`config.mk`:
```
export PLATFORM = asap7
export DESIGN_NAME = dmem_port_arbiter
export DESIGN_NICKNAME = d
export VERILOG_FILES = /design/src/rtl/dmem_port_arbiter.sv
export SDC_FILE = /design/constraint.sdc
export NUM_CORES = 1
export LEC_CHECK = 0
export BUFFER_PORTS_ARGS = -buffer_cell BUFx2_ASAP7_75t_R
export CAP_MARGIN = 30
export CORE_AREA = 0.8 0.8 20.1 20.3
export CORNER = TC
export CTS_CLUSTER_DIAMETER = 40
export DETAILED_ROUTE_END_ITERATION = 10
export DIE_AREA = 0 0 20.9 21.1
export PLACE_DENSITY = 0.74
export SETUP_SLACK_MARGIN = 10.0
export SLEW_MARGIN = 20
export SYNTH_ARGS = -nofsm -noshare
export SYNTH_HDL_FRONTEND = slang
export SYNTH_SLANG_ARGS = --single-unit
```
`constraint.sdc`:
```
# times in ps, capacitances in fF
create_clock -name clk -period 700 [get_ports clk]
set_input_delay 105 -clock clk [delete_from_list [all_inputs] [get_ports clk]]
set_output_delay 105 -clock clk [all_outputs]
set_load 1 [all_outputs]
```
`src/rtl/dmem_port_arbiter.sv`:
```
// dmem_port_arbiter: shares one 32-bit synchronous data-memory word port
// between port 0 (CPU LSU) and port 1 (loader/DMA). Each access runs as a
// multi-cycle transaction; loads get lane extraction plus sign/zero
// extension, and sub-word stores are done as read-modify-write.
// Optional feature macro: RR_ARB_EN (round-robin arbitration instead of
// fixed priority with port 0 first).
module dmem_port_arbiter #(
  parameter int ADDR_W = 16
) (
  input  logic              clk,
  input  logic              rst,
  input  logic              req0_i,
  input  logic              we0_i,
  input  logic [ADDR_W-1:0] addr0_i,
  input  logic [31:0]       wdata0_i,
  input  logic [1:0]        size0_i,
  input  logic              uns0_i,
  output logic              ack0_o,
  output logic              err0_o,
  output logic [31:0]       rdata0_o,
  input  logic              req1_i,
  input  logic              we1_i,
  input  logic [ADDR_W-1:0] addr1_i,
  input  logic [31:0]       wdata1_i,
  input  logic [1:0]        size1_i,
  input  logic              uns1_i,
  output logic              ack1_o,
  output logic              err1_o,
  output logic [31:0]       rdata1_o,
  output logic              busy_o,
  output logic              mem_we_o,
  output logic [ADDR_W-3:0] mem_addr_o,
  output logic [31:0]       mem_wdata_o,
  input  logic [31:0]       mem_rdata_i
);

  localparam logic [2:0] S_IDLE  = 3'd0;
  localparam logic [2:0] S_RD    = 3'd1;
  localparam logic [2:0] S_MERGE = 3'd2;
  localparam logic [2:0] S_WR    = 3'd3;
  localparam logic [2:0] S_DONE  = 3'd4;

  // Misaligned half/word or the reserved size code: no memory access is made.
  function automatic logic access_bad(input logic [1:0] size, input logic [1:0] a);
    logic bad;
    case (size)
      2'b00:   bad = 1'b0;
      2'b01:   bad = a[0];
      2'b10:   bad = (a != 2'b00);
      default: bad = 1'b1;
    endcase
    return bad;
  endfunction

  // Pick the addressed byte/half lane out of a word and extend it.
  function automatic logic [31:0] load_extract(input logic [31:0] w, input logic [1:0] a,
                                               input logic [1:0] size, input logic uns);
    logic [7:0]  b;
    logic [15:0] h;
    logic [31:0] r;
    case (a)
      2'b00:   b = w[7:0];
      2'b01:   b = w[15:8];
      2'b10:   b = w[23:16];
      default: b = w[31:24];
    endcase
    h = a[1] ? w[31:16] : w[15:0];
    case (size)
      2'b00:   r = {{24{~uns & b[7]}}, b};
      2'b01:   r = {{16{~uns & h[15]}}, h};
      default: r = w;
    endcase
    return r;
  endfunction

  // Overwrite the addressed lane(s) of the old word with right-aligned store data.
  function automatic logic [31:0] store_merge(input logic [31:0] w, input logic [31:0] d,
                                              input logic [1:0] a, input logic [1:0] size);
    logic [31:0] r;
    r = w;
    case (size)
      2'b00: begin
        case (a)
          2'b00:   r[7:0]   = d[7:0];
          2'b01:   r[15:8]  = d[7:0];
          2'b10:   r[23:16] = d[7:0];
          default: r[31:24] = d[7:0];
        endcase
      end
      2'b01: begin
        if (a[1]) begin
          r[31:16] = d[15:0];
        end else begin
          r[15:0] = d[15:0];
        end
      end
      default: r = d;
    endcase
    return r;
  endfunction

  logic [2:0]        state_q, state_d;
  logic              port_q, port_d;
  logic              we_q, we_d;
  logic [ADDR_W-1:0] addr_q, addr_d;
  logic [31:0]       wdata_q, wdata_d;
  logic [1:0]        size_q, size_d;
  logic              uns_q, uns_d;
  logic              err_q, err_d;
  logic [31:0]       data_q, data_d;
  logic              ack0_q, ack0_d, ack1_q, ack1_d;
  logic              err0_q, err0_d, err1_q, err1_d;
  logic [31:0]       rdata0_q, rdata0_d, rdata1_q, rdata1_d;
  logic              busy_q, busy_d;
  logic              mem_we_q, mem_we_d;
  logic [ADDR_W-3:0] mem_addr_q, mem_addr_d;
  logic [31:0]       mem_wdata_q, mem_wdata_d;

  logic              avail0_s, avail1_s, grant0_s, grant1_s;
  logic              sel_we_s, sel_uns_s;
  logic [ADDR_W-1:0] sel_addr_s;
  logic [31:0]       sel_wdata_s;
  logic [1:0]        sel_size_s;
  logic              sel_bad_s;

  // A port whose ack is still visible is masked so the same request is not served twice.
  assign avail0_s = req0_i & ~ack0_q;
  assign avail1_s = req1_i & ~ack1_q;

`ifdef RR_ARB_EN
  logic last_grant_q, last_grant_d;
  assign grant1_s = avail1_s & (~avail0_s | ~last_grant_q);

  // Remember which port received the most recent grant.
  always_comb begin
    last_grant_d = last_grant_q;
    if ((state_q == S_IDLE) && (grant0_s || grant1_s)) begin
      last_grant_d = grant1_s;
    end else begin
      last_grant_d = last_grant_q;
    end
  end

  // Round-robin history flop; port 1 counts as last so port 0 wins first.
  always_ff @(posedge clk or posedge rst) begin
    if (rst) begin
      last_grant_q <= 1'b1;
    end else begin
      last_grant_q <= last_grant_d;
    end
  end
`else
  assign grant1_s = avail1_s & ~avail0_s;
`endif
  assign grant0_s = avail0_s & ~grant1_s;

  assign sel_we_s    = grant1_s ? we1_i    : we0_i;
  assign sel_addr_s  = grant1_s ? addr1_i  : addr0_i;
  assign sel_wdata_s = grant1_s ? wdata1_i : wdata0_i;
  assign sel_size_s  = grant1_s ? size1_i  : size0_i;
  assign sel_uns_s   = grant1_s ? uns1_i   : uns0_i;
  assign sel_bad_s   = access_bad(sel_size_s, sel_addr_s[1:0]);

  // Transaction sequencer: next state, latched request and next memory-port values.
  always_comb begin
    state_d     = state_q;
    port_d      = port_q;
    we_d        = we_q;
    addr_d      = addr_q;
    wdata_d     = wdata_q;
    size_d      = size_q;
    uns_d       = uns_q;
    err_d       = err_q;
    data_d      = data_q;
    ack0_d      = 1'b0;
    ack1_d      = 1'b0;
    err0_d      = err0_q;
    err1_d      = err1_q;
    rdata0_d    = rdata0_q;
    rdata1_d    = rdata1_q;
    mem_we_d    = 1'b0;
    mem_addr_d  = mem_addr_q;
    mem_wdata_d = mem_wdata_q;
    case (state_q)
      S_IDLE: begin
        if (grant0_s || grant1_s) begin
          port_d  = grant1_s;
          we_d    = sel_we_s;
          addr_d  = sel_addr_s;
          wdata_d = sel_wdata_s;
          size_d  = sel_size_s;
          uns_d   = sel_uns_s;
          err_d   = sel_bad_s;
          if (sel_bad_s) begin
            state_d = S_DONE;
          end else if (sel_we_s && (sel_size_s == 2'b10)) begin
            state_d     = S_WR;
            data_d      = sel_wdata_s;
            mem_we_d    = 1'b1;
            mem_addr_d  = sel_addr_s[ADDR_W-1:2];
            mem_wdata_d = sel_wdata_s;
          end else begin
            state_d    = S_RD;
            mem_addr_d = sel_addr_s[ADDR_W-1:2];
          end
        end else begin
          state_d = S_IDLE;
        end
      end
      S_RD: begin
        state_d = S_MERGE;
      end
      S_MERGE: begin
        if (we_q) begin
          data_d      = store_merge(mem_rdata_i, wdata_q, addr_q[1:0], size_q);
          state_d     = S_WR;
          mem_we_d    = 1'b1;
          mem_wdata_d = store_merge(mem_rdata_i, wdata_q, addr_q[1:0], size_q);
        end else begin
          data_d  = load_extract(mem_rdata_i, addr_q[1:0], size_q, uns_q);
          state_d = S_DONE;
        end
      end
      S_WR: begin
        state_d = S_DONE;
      end
      S_DONE: begin
        state_d = S_IDLE;
        if (port_q) begin
          ack1_d   = 1'b1;
          err1_d   = err_q;
          rdata1_d = (!we_q && !err_q) ? data_q : 32'h0000_0000;
        end else begin
          ack0_d   = 1'b1;
          err0_d   = err_q;
          rdata0_d = (!we_q && !err_q) ? data_q : 32'h0000_0000;
        end
      end
      default: begin
        state_d = S_IDLE;
      end
    endcase
    busy_d = (state_d != S_IDLE);
  end

  // State and output registers; reset aborts any transaction and drops mem_we at once.
  always_ff @(posedge clk or posedge rst) begin
    if (rst) begin
      state_q     <= S_IDLE;
      port_q      <= 1'b0;
      we_q        <= 1'b0;
      addr_q      <= '0;
      wdata_q     <= 32'h0000_0000;
      size_q      <= 2'b00;
      uns_q       <= 1'b0;
      err_q       <= 1'b0;
      data_q      <= 32'h0000_0000;
      ack0_q      <= 1'b0;
      ack1_q      <= 1'b0;
      err0_q      <= 1'b0;
      err1_q      <= 1'b0;
      rdata0_q    <= 32'h0000_0000;
      rdata1_q    <= 32'h0000_0000;
      busy_q      <= 1'b0;
      mem_we_q    <= 1'b0;
      mem_addr_q  <= '0;
      mem_wdata_q <= 32'h0000_0000;
    end else begin
      state_q     <= state_d;
      port_q      <= port_d;
      we_q        <= we_d;
      addr_q      <= addr_d;
      wdata_q     <= wdata_d;
      size_q      <= size_d;
      uns_q       <= uns_d;
      err_q       <= err_d;
      data_q      <= data_d;
      ack0_q      <= ack0_d;
      ack1_q      <= ack1_d;
      err0_q      <= err0_d;
      err1_q      <= err1_d;
      rdata0_q    <= rdata0_d;
      rdata1_q    <= rdata1_d;
      busy_q      <= busy_d;
      mem_we_q    <= mem_we_d;
      mem_addr_q  <= mem_addr_d;
      mem_wdata_q <= mem_wdata_d;
    end
  end

  assign ack0_o      = ack0_q;
  assign err0_o      = err0_q;
  assign rdata0_o    = rdata0_q;
  assign ack1_o      = ack1_q;
  assign err1_o      = err1_q;
  assign rdata1_o    = rdata1_q;
  assign busy_o      = busy_q;
  assign mem_we_o    = mem_we_q;
  assign mem_addr_o  = mem_addr_q;
  assign mem_wdata_o = mem_wdata_q;

endmodule

```
### Yosys cells after proc, flatten, opt, wreduce, memory -nomap -nowiden

Cells that the tools add are included.

| word-level totals | value |
|---|---|
| word-level logic and storage cells | 104 |
| bits in registers | 191 |

| cells by class | value |
|---|---|
| bitwise gates (word level) | 13 |
| equal/unequal tests | 13 |
| multiplexer cells | 40 |
| reductions and logical operators | 19 |

Operator list:

| cell | count |
|---|---|
| case mux 32 bit (2 select lines) | 4 |
| 2-to-1 mux 32 bit | 7 |
| 2-to-1 mux 16 bit | 4 |
| 2-to-1 mux 8 bit | 6 |
| case mux 8 bit (3 select lines) | 1 |
| case mux 3 bit (4 select lines) | 1 |
| 2-to-1 mux 1 bit | 10 |
| 2-to-1 mux 3 bit | 3 |
| != test 2 bit (second input constant) | 4 |
| NOT 1 bit | 7 |
| bitwise AND 1 bit | 6 |
| equality test 2 x 1 -> 1 bit (second input constant) | 3 |
| equality test 3 x 2 -> 1 bit (second input constant) | 2 |
| zero test 2 bit | 3 |
| AND reduction 2 bit | 3 |
| AND reduction 5 bit | 1 |
| equality test 2 bit (second input constant) | 2 |
| 2-to-1 mux 2 bit | 2 |
| AND reduction 4 bit | 1 |
| nonzero test 2 bit | 2 |
| equality test 3 x 1 -> 1 bit (second input constant) | 1 |
| equality test 3 bit (second input constant) | 1 |
| zero test 3 bit | 1 |
| case mux 1 bit (3 select lines) | 1 |
| 7 further kinds | 9 |

### Logic depth before layout (Yosys ltp)

Gate-level depths: netlist of the first run.

| logic depth | value |
|---|---|
| depth in word-level cells | 12 |
| depth in mapped cells | 10 |
| mapped depth without buffers | 7 |

### Worst setup path before layout of the first run

Ideal clock, no wire load.

| path | value |
|---|---|
| kind | input to register |
| from | in req1_i |
| to | reg mem_addr_q[0] (netlist: mem_addr_o[0]) |
| setup slack | 361.7 ps |
| path buffers | 3 |
| arrival time | 314.3 ps |
| library setup time | 24.1 ps |
| cell stages on the path | 9 |
| required time | 675.9 ps |
| cells stage by stage | AND2x4 BUFx3 AND3x1 AOI21x1 AO32x1 BUFx2 BUFx3 AND4x1 AOI21x1 |

| between the ends | value |
|---|---|
| cells in the longest elaborated chain, start to end | 7 |
| elaborated cells on any way between the ends | 14 |

RTL lines:

| element | RTL line | RTL |
|---|---|---|
| start, declared | 21 | `input logic req1_i,` |
| bitwise AND 1 bit (*) | 128 | `assign avail1_s = req1_i & ~ack1_q;` |
| bitwise AND 1 bit (*) | 153 | `assign grant1_s = avail1_s & ~avail0_s;` |
| 2-to-1 mux 2 bit or 2-to-1 mux 16 bit (tied branches) | 160, 158 |  |
| equality test 2 bit, or another cell as far along | 46 | `case (size)` |
| case mux 1 bit (3 select lines) | 46 |  |
| NOT 1 bit (no line) | - |  |
| AND reduction 3 bit (no line) | - |  |
| end signal, assigned | 286 | `mem_addr_q <= mem_addr_d;` |
| end, declared | 116 | `logic [ADDR_W-3:0] mem_addr_q, mem_addr_d;` |

Every way passes the cells marked *; elsewhere a longest branch is shown, timed or not.
A chain may end at the register's enable or synchronous reset.

### Final worst setup path of the first run

| path | value |
|---|---|
| from | reg ack0_q (netlist: ack0_o) |
| to | reg mem_wdata_q[21] (netlist: mem_wdata_o[21]) |

| between the ends | value |
|---|---|
| cells in the longest elaborated chain, start to end | 9 |
| elaborated cells on any way between the ends | 25 |

RTL lines:

| element | RTL line | RTL |
|---|---|---|
| start, declared | 111 | `logic ack0_q, ack0_d, ack1_q, ack1_d;` |
| start signal, assigned | 278 | `ack0_q <= ack0_d;` |
| NOT 1 bit (*) | 127 | `assign avail0_s = req0_i & ~ack0_q;` |
| bitwise AND 1 bit (*) | 127 |  |
| NOT 1 bit | 153 |  |
| bitwise AND 1 bit | 153 |  |
| 2-to-1 mux 2 bit, or another cell as far along | 160 | `assign sel_size_s = grant1_s ? size1_i : size0_i;` |
| equality test 2 bit, or another cell as far along | 46, 196 |  |
| case mux 1 bit (3 select lines), or another cell as far along | 46 |  |
| != test 2 bit (no line) or 2-to-1 mux 32 bit (tied branches) | - |  |
| AND reduction 5 bit (no line) or case mux 32 bit (2 select lines) (tied branches) | - |  |
| end signal, assigned | 287 | `mem_wdata_q <= mem_wdata_d;` |
| end, declared | 117 | `logic [31:0] mem_wdata_q, mem_wdata_d;` |

Every way passes the cells marked *; elsewhere a longest branch is shown, timed or not. The select of a mux whose other input is x is not followed.

==> impl_metrics.json, run 1 <==
{
  "status": "finished clean",
  "cts_buffer_depth": 2,
  "layout_setup_ws_ps": 233,
  "max_freq_mhz": 2140,
  "final_cell_mix": "BUFx2, DFFASRHQNx1, TIEHIx1, INVx1, OR3x1",
  "drtIter0Drc": 429,
  "first_pass_iters": 4,
  "ff2ff_setup_slack_ps": 233,
  "grt_setup_unrepaired": "no",
  "hold_viol": 0,
  "htree_levels": 4,
  "port_buffers": 255,
  "rows": 72,
  "p_leak_uw": 0.135,
  "holdWs_ps": 40.2,
  "synth_comb_area_leader": "compound AO/OA/AOI/OAI gates",
  "synthSimpleGateAreaFrac": 0.195,
  "diodes": 0,
  "vias": 12900,
  "tritoncts": "done",
  "fin_crit_ps": 467,
  "syn-cell-area_um2": 165,
  "globalRouteTotalUtil": 0.116,
  "pre_cts_slack_ps": 216,
  "synth_compound_area_frac": 0.282,
  "hold_buffers": 0,
  "layout_commonest_cell": "BUFx2",
  "grt_pass1_vias": 11400,
  "dp_hpwl_um": 3290,
  "period_share": 0.667,
  "yosys_warnings": 1,
  "fin_nets": 1721,
  "clkSinkCount": 191,
  "ys_ff_latch": 191,
  "synthFlopType": "DFFASRHQNx1",
  "clock_skew_ps": 5.81,
  "max-cap-violations": 0,
  "seq_area_frac_synth": 0.440,
  "synthXorXnorAreaFrac": 0,
  "gr-total-overflow": 0,
  "cts-resized-gates": 0,
  "p_per_area_nw_per_um2": 9060,
  "drc": 0,
  "grt_pass1_wl_um": 6430,
  "irDropWorstVdd_v": 0.00318,
  "worst_pin_slew_ps": 228,
  "die-area_um2": 441,
  "post-route-util": 0.524,
  "wl_per_cell_um": 2.45,
  "die_h_um": 21.1,
  "final-max-slew-violation-count": 0,
  "area_growth_pct": 19.2,
  "ys_types": 38,
  "postSynthAreaPerCell_um2": 0.138,
  "start_util": 0.439,
  "cp_max_fo": 45,
  "cp_data_arrival_time_ps": 548,
  "end_kind": "register",
  "required_ps": 781,
  "cts_buffers": 17,
  "holdCritPathClass": "in2reg",
  "setup_viol": 0,
  "drive_above_1_share": 0.300,
  "globalplace.congestion": 0.618,
  "coreArea_um2": 375,
  "clock_latency_ps": 89,
  "dieWidth_um": 20.9,
  "start_kind": "register",
  "yosys.area_share.adder": 0,
  "clock-root-buffer": "BUFx4",
  "postSynth.asyncResetShare": 1.00,
  "grt_max_degree": 87,
  "synthCells": 1190,
  "clk_pin_slew_ps": 21,
  "post-cts-setup-buffer-count": 0,
  "antenna_left": 0,
  "wirelength_um": 4260,
  "crit_type": "reg2reg",
  "tns_ps": 0,
  "maxSlewHeadroom": 0.289,
  "avgViaCountPerCell": 7.44,
  "pin_count": 256
}
==> layout make-up <==
type | count | area [um2]
fill | 2025 | 179
multi-input combinational | 758 | 78.6
sequential | 191 | 72.4
timing repair buffer | 274 | 20.4
tie | 191 | 8.35
inverter | 148 | 6.60
tap | 144 | 4.20
clock buffer | 18 | 3.57
clock inverter | 14 | 2.08
==> through the flow <==
step | cells | power (uW) | cell area, um2
floorplan | 1380 | 1340 | 173
global placement | 1704 | 1510 | 190
detailed placement | 1704 | 1520 | 190
CTS | 1736 | 1780 | 196
global route | 1738 | 1840 | 196
finish | 1738 | 1780 | 196
==> sequential cells by signal, summed over array words and instances (netlist names), 2 cells and up <==
signal / cells
addr_q: 2
wdata_q: 32
data_q: 32
rdata1_o: 32
size_q: 2
mem_addr_o: 14
rdata0_o: 32
mem_wdata_o: 32
state_q: 3
==> critical path, cell delays in order, from the launching register on <==
cell and delay [ps]:
DFFASRHQNx1 85, NAND2x2 80, AND2x4 50, AO221x1 42, OA31x2 51, BUFx3 69, NOR2x1 26, AO21x1 26
==> kinds of logic after synthesis <==
kind of cell,after synthesis
flip-flops,191
AO/OA/AOI/OAI,403
buffers and inverters,240
AND/OR/NAND/NOR,355
other,1
==> layer usage <==
layer  global-route usage  wire length (um)
M5                 0.0297               139
M7                      0                 0
M3                  0.222              2010
M6                      0                 0
M2                  0.283              1560
M4                 0.0398               553
==> power breakdown <==
| part | internal [uW] | switching [uW] | leakage (uW) |
|---|---|---|---|
| clock | 121 | 140 | 0.00759 |
| sequential | 509 | 141 | 0.0321 |
| combinational | 391 | 477 | 0.0954 |
==> worst paths after layout <==
check / startpoint / to / depth (start not counted)
worst max-delay path: ack0_o / mem_wdata_o[21] / 7
worst min-delay path: wdata0_i[31] / wdata_q[31] / 3
worst max register to register: ack0_o / mem_wdata_o[21] / 7
worst min register to register: rdata0_o[10] / rdata0_o[10] / 1
max in group asynchronous: rst / wdata_q[1] / 3
min in group asynchronous: rst / rdata1_o[12] / 2
==> cell usage after synthesis, drive strengths merged (2+ instances only) <==
library cell	instances	area [um2]
OR4	2	0.204
OAI21	93	10.8
AOI211	3	0.525
AND3	51	4.46
AO22	9	1.18
AND2	47	4.29
AO32	19	2.22
AO21	77	6.81
OA22	11	1.60
INV	148	6.53
OR3	100	8.75
AO31	2	0.467
NAND2	90	8.05
DFFASRHQN	191	72.4
OA31	3	0.656
AOI22	6	0.875
OAI22	8	1.17
OA21	56	5.72
AOI21	62	7.23
NOR2	31	2.71
BUF	92	7.13
AO221	25	3.65
OR2	12	1.05
OA211	28	3.27
NAND3	6	0.962
AND4	15	1.53
Note: power is estimated with default switching activity, not from simulation.
==> run 2: changes to the inputs <==
--- a/config.mk
+++ b/config.mk
@@ -12,7 +12,7 @@
 export CTS_CLUSTER_DIAMETER = 40
 export DETAILED_ROUTE_END_ITERATION = 10
 export DIE_AREA = 0 0 20.9 21.1
-export PLACE_DENSITY = 0.74
+export PLACE_DENSITY = 0.76
 export SETUP_SLACK_MARGIN = 10.0
 export SLEW_MARGIN = 20
 export SYNTH_ARGS = -nofsm -noshare
==> constraint.sdc (replaced) <==
# times in ps, capacitances in fF
create_clock -name clk -period 395 [get_ports clk]
set_input_delay 59.25 -clock clk [delete_from_list [all_inputs] [get_ports clk]]
set_output_delay 59.25 -clock clk [all_outputs]
set_load 1 [all_outputs]
==> impl_metrics.json, run 2 (same netlist as run 1, synthesis figures left out) <==
{
  "cts_buffers": 17,
  "required_ps": 465,
  "clock-root-buffer": "BUFx4",
  "grt_pass1_vias": 12000,
  "first_pass_iters": 4,
  "grt_setup_unrepaired": "no",
  "grt_pass1_wl_um": 6720,
  "gr-total-overflow": 0,
  "grt_max_degree": 88,
  "diodes": 0,
  "clk_pin_slew_ps": 22,
  "start_kind": "register",
  "ff2ff_setup_slack_ps": 31,
  "maxSlewHeadroom": 0.293,
  "cts_buffer_depth": 2,
  "fin_crit_ps": 364,
  "multi_input_area_um2": 78.6,
  "area_growth_pct": 22.9,
  "avgViaCountPerCell": 7.38,
  "hold_depth": 4,
  "vias": 13200,
  "irDropWorstVdd_v": 0.00480,
  "final_cell_mix": "BUFx2, DFFASRHQNx1, TIEHIx1, INVx1, OR3x1",
  "tns_ps": 0,
  "hold_viol": 0,
  "final_area_um2": 202,
  "globalRouteTotalUtil": 0.121,
  "rr_worst_depth": 7,
  "layout_commonest_cell": "BUFx2",
  "max-cap-violations": 0,
  "clock_latency_ps": 90,
  "port_buffers": 255,
  "dieWidth_um": 20.9,
  "globalplace.congestion": 0.632,
  "regArea_um2": 72.4,
  "drtIter0Drc": 358,
  "post-route-util": 0.540,
  "setup_viol": 0,
  "coreArea_um2": 375,
  "fin_nets": 1773,
  "fillers": 1978,
  "max_freq_mhz": 2750,
  "p_per_area_nw_per_um2": 15900,
  "tritoncts": "done",
  "r2r_end": "mem_wdata_o[16]",
  "clkSinkCount": 191,
  "dp_hpwl_um": 3490,
  "final-max-slew-violation-count": 0,
  "crit_type": "reg2reg",
  "pin_count": 256,
  "period_share": 0.922,
  "start_util": 0.439,
  "end_kind": "register",
  "antenna_left": 0,
  "status": "finished clean",
  "cp_data_arrival_time_ps": 434,
  "p_leak_uw": 0.141,
  "holdCritPathClass": "in2reg",
  "wirelength_um": 4470,
  "cp_max_fo": 34,
  "clock_skew_ps": 7.24,
  "worst_pin_slew_ps": 226,
  "rows": 72,
  "htree_levels": 4,
  "die-area_um2": 441,
  "r2r_start": "ack1_o",
  "drc": 0,
  "die_h_um": 21.1,
  "hp-start": "wdata1_i[22]",
  "place_area_um2": 193,
  "holdPathEnd": "wdata_q[22]",
  "wl_per_cell_um": 2.50,
  "drive_above_1_share": 0.322
}
run 2: cell count changes in the layout (fill, tap and decap cells not counted), moves of 2 or more:
cell	before	now
BUFx2	255	290
BUFx3	16	25
BUFx6f	3	11
CKINVDCx10	0	4
CKINVDCx5p33	0	2
CKINVDCx8	1	3
INVx4	4	1
INVx8	5	1
run 2: through the flow:
step	hold slack (ps)	setup WS, ps	total power, uW	std cells
floorplan	54.8	78.3	2360	1380
global placement	56.4	42.9	2710	1723
detailed placement	56.5	40.8	2730	1723
CTS	0.0103	36.9	3210	1777
global route	0.00159	22.9	3320	1790
finish	4.04	30.7	3210	1790
run 2: per-layer routing:
layer	share of wire	GRT usage	vias to the layer above	wire, um
M5	0.041	0.0352	0	182
M4	0.13	0.0344	172	585
M6	0	0	0	0
M2	0.35	0.292	7118	1570
M3	0.48	0.236	1126	2130
M1	-	-	4790	-
M7	0	0	-	0
run 2: worst max-delay path, stage by stage (launching register included):
cell	delay, ps
DFFASRHQNx1	82
AND2x4	44
AO21x1	32
AO221x1	40
OA31x2	45
BUFx6f	38
NOR2x1	24
AO21x1	20
run 2: cell type report:
class                   instances  share of cell area
multi-input cells             758               0.388
well taps                     144              0.0207
clock inverters                15              0.0195
tie cells                     191              0.0413
clock buffers                  17              0.0166
inverters                     148              0.0327
repair buffers                326               0.123
flip-flops and latches        191               0.358
run 2: power by group:
| group | total, uW | switching [uW] | internal [uW] |
|---|---|---|---|
| logic | 1590 | 875 | 717 |
| clock network | 482 | 269 | 213 |
| registers | 1140 | 236 | 902 |
run 2: worst max path at each step:
stage / from / to
finish: ack1_o / mem_wdata_o[16]
CTS: ack1_o / data_q[6]
floorplan: ack0_o / mem_addr_o[0]
global placement: ack1_o / data_q[5]
detailed placement: ack1_o / data_q[6]
global route: ack1_o / data_q[5]
run 2: timing repair:
item,CTS,global route
setup buffers,0,0
endpoints found under the hold margin,21,26
gates resized for setup,0,0
hold buffers,22,13
==> run 3: changes to the inputs <==
--- a/config.mk
+++ b/config.mk
@@ -7,12 +7,12 @@
 export LEC_CHECK = 0
 export BUFFER_PORTS_ARGS = -buffer_cell BUFx2_ASAP7_75t_R
 export CAP_MARGIN = 30
-export CORE_AREA = 0.8 0.8 20.1 20.3
+export CORE_AREA = 0.8 0.8 21.1 19.3
 export CORNER = TC
 export CTS_CLUSTER_DIAMETER = 40
 export DETAILED_ROUTE_END_ITERATION = 10
-export DIE_AREA = 0 0 20.9 21.1
-export PLACE_DENSITY = 0.76
+export DIE_AREA = 0 0 21.9 20.1
+export PLACE_DENSITY = 0.77
 export SETUP_SLACK_MARGIN = 10.0
 export SLEW_MARGIN = 20
 export SYNTH_ARGS = -nofsm -noshare
==> impl_metrics.json, run 3 (same netlist as run 1, synthesis figures left out) <==
{
  "status": "finished clean",
  "r2r_start": "ack0_o",
  "hp-start": "wdata1_i[12]",
  "globalRouteTotalUtil": 0.118,
  "max_freq_mhz": 2700,
  "port_buffers": 255,
  "worst_pin_slew_ps": 179,
  "layout_commonest_cell": "BUFx2",
  "cp_max_fo": 43,
  "fin_crit_ps": 371,
  "die-area_um2": 440,
  "cts_buffer_depth": 2,
  "end_kind": "register",
  "start_kind": "register",
  "placedCellCount": 1710,
  "max-cap-violations": 0,
  "cts_buffers": 17,
  "first_pass_iters": 4,
  "grt_pass1_vias": 12000,
  "regArea_um2": 72.4,
  "cts-resized-gates": 0,
  "diodes": 0,
  "maxSlewHeadroom": 0.440,
  "total_power_uw": 3180,
  "post-cts-setup-buffer-count": 0,
  "drtIter0Drc": 438,
  "avgViaCountPerCell": 7.55,
  "antenna_left": 0,
  "post-route-util": 0.539,
  "pin_count": 256,
  "grt_max_degree": 65,
  "final_cell_mix": "BUFx2, DFFASRHQNx1, TIEHIx1, INVx1, OR3x1",
  "crit_type": "reg2reg",
  "coreArea_um2": 372,
  "clkSinkCount": 191,
  "irDropWorstVdd_v": 0.00496,
  "pre_cts_slack_ps": 33.9,
  "htree_levels": 4,
  "holdCritPathClass": "in2reg",
  "gr-total-overflow": 0,
  "p_per_area_nw_per_um2": 15900,
  "clock-root-buffer": "BUFx4",
  "cp_data_arrival_time_ps": 450,
  "wirelength_um": 4370,
  "globalplace.congestion": 0.599,
  "clock_latency_ps": 89,
  "multi_input_area_um2": 78.6,
  "tns_ps": 0,
  "setup_viol": 0,
  "hold_viol": 0,
  "grt_setup_unrepaired": "no",
  "cp-startpoint": "ack0_o",
  "drive_above_1_share": 0.317,
  "tritoncts": "done",
  "rows": 68,
  "dieWidth_um": 21.9,
  "fin_nets": 1762,
  "p_leak_uw": 0.139,
  "wl_per_cell_um": 2.47,
  "vias": 13400,
  "drc": 0,
  "dp_hpwl_um": 3410,
  "required_ps": 474,
  "die_h_um": 20.1,
  "hold_buffers": 21,
  "layout_setup_ws_ps": 24.0,
  "clock_skew_ps": 6.98,
  "fillers": 1928,
  "area_growth_pct": 21.6,
  "start_util": 0.443,
  "period_share": 0.939,
  "fin_cells": 1771,
  "final-max-slew-violation-count": 0,
  "grt_pass1_wl_um": 6580,
  "clk_pin_slew_ps": 20
}
run 3: changes by cell type in the layout (fill, tap and decap cells not counted), sizes merged:
cell / change
BUF: -11
CKINVDC: -4
INV: +4
run 3: power by group:
part	leakage, uW	switching (uW)	internal (uW)
clock network	0.00731	249	205
logic	0.0999	877	710
registers	0.0321	236	902
run 3: layout make-up:
type                    count  share of cell area
well taps                 136              0.0198
flip-flops and latches    191               0.361
clock buffers              17              0.0168
inverters                 148              0.0330
multi-input cells         758               0.392
clock inverters            15              0.0148
tie cells                 191              0.0417
repair buffers            315               0.120
run 3: layer usage:
metal / track usage / routed length (um)
M5: 0.0295 / 154
M4: 0.0447 / 618
M3: 0.227 / 2050
M6: 0 / 0
M2: 0.282 / 1550
M7: 0 / 0
run 3: worst paths after layout:
check | to | depth (start not counted) | slack [ps]
hold / removal | wdata_q[12] | 4 | 6
hold reg to reg | rdata0_o[26] | 1 | 56
setup reg to reg | mem_wdata_o[31] | 7 | 24
max in group asynchronous | rdata0_o[23] | 5 | 239
setup / recovery | mem_wdata_o[31] | 7 | 24
min in group asynchronous | rdata1_o[12] | 4 | 13
run 3: critical path, stage by stage (launching register included):
cell         delay (ps)
DFFASRHQNx1          79
NAND2x2              45
AO21x1               33
AO221x1              36
OA31x2               56
BUFx6f               47
NOR2x1               25
AO21x1               26
run 3: metrics by stage:
step | hold slack [ps] | cell area, um2
after floorplan | 54.8 | 173
after global placement | 56.5 | 192
after detailed placement | 56.9 | 192
after CTS | 0.817 | 200
after global routing | 0.315 | 200
final | 5.93 | 200
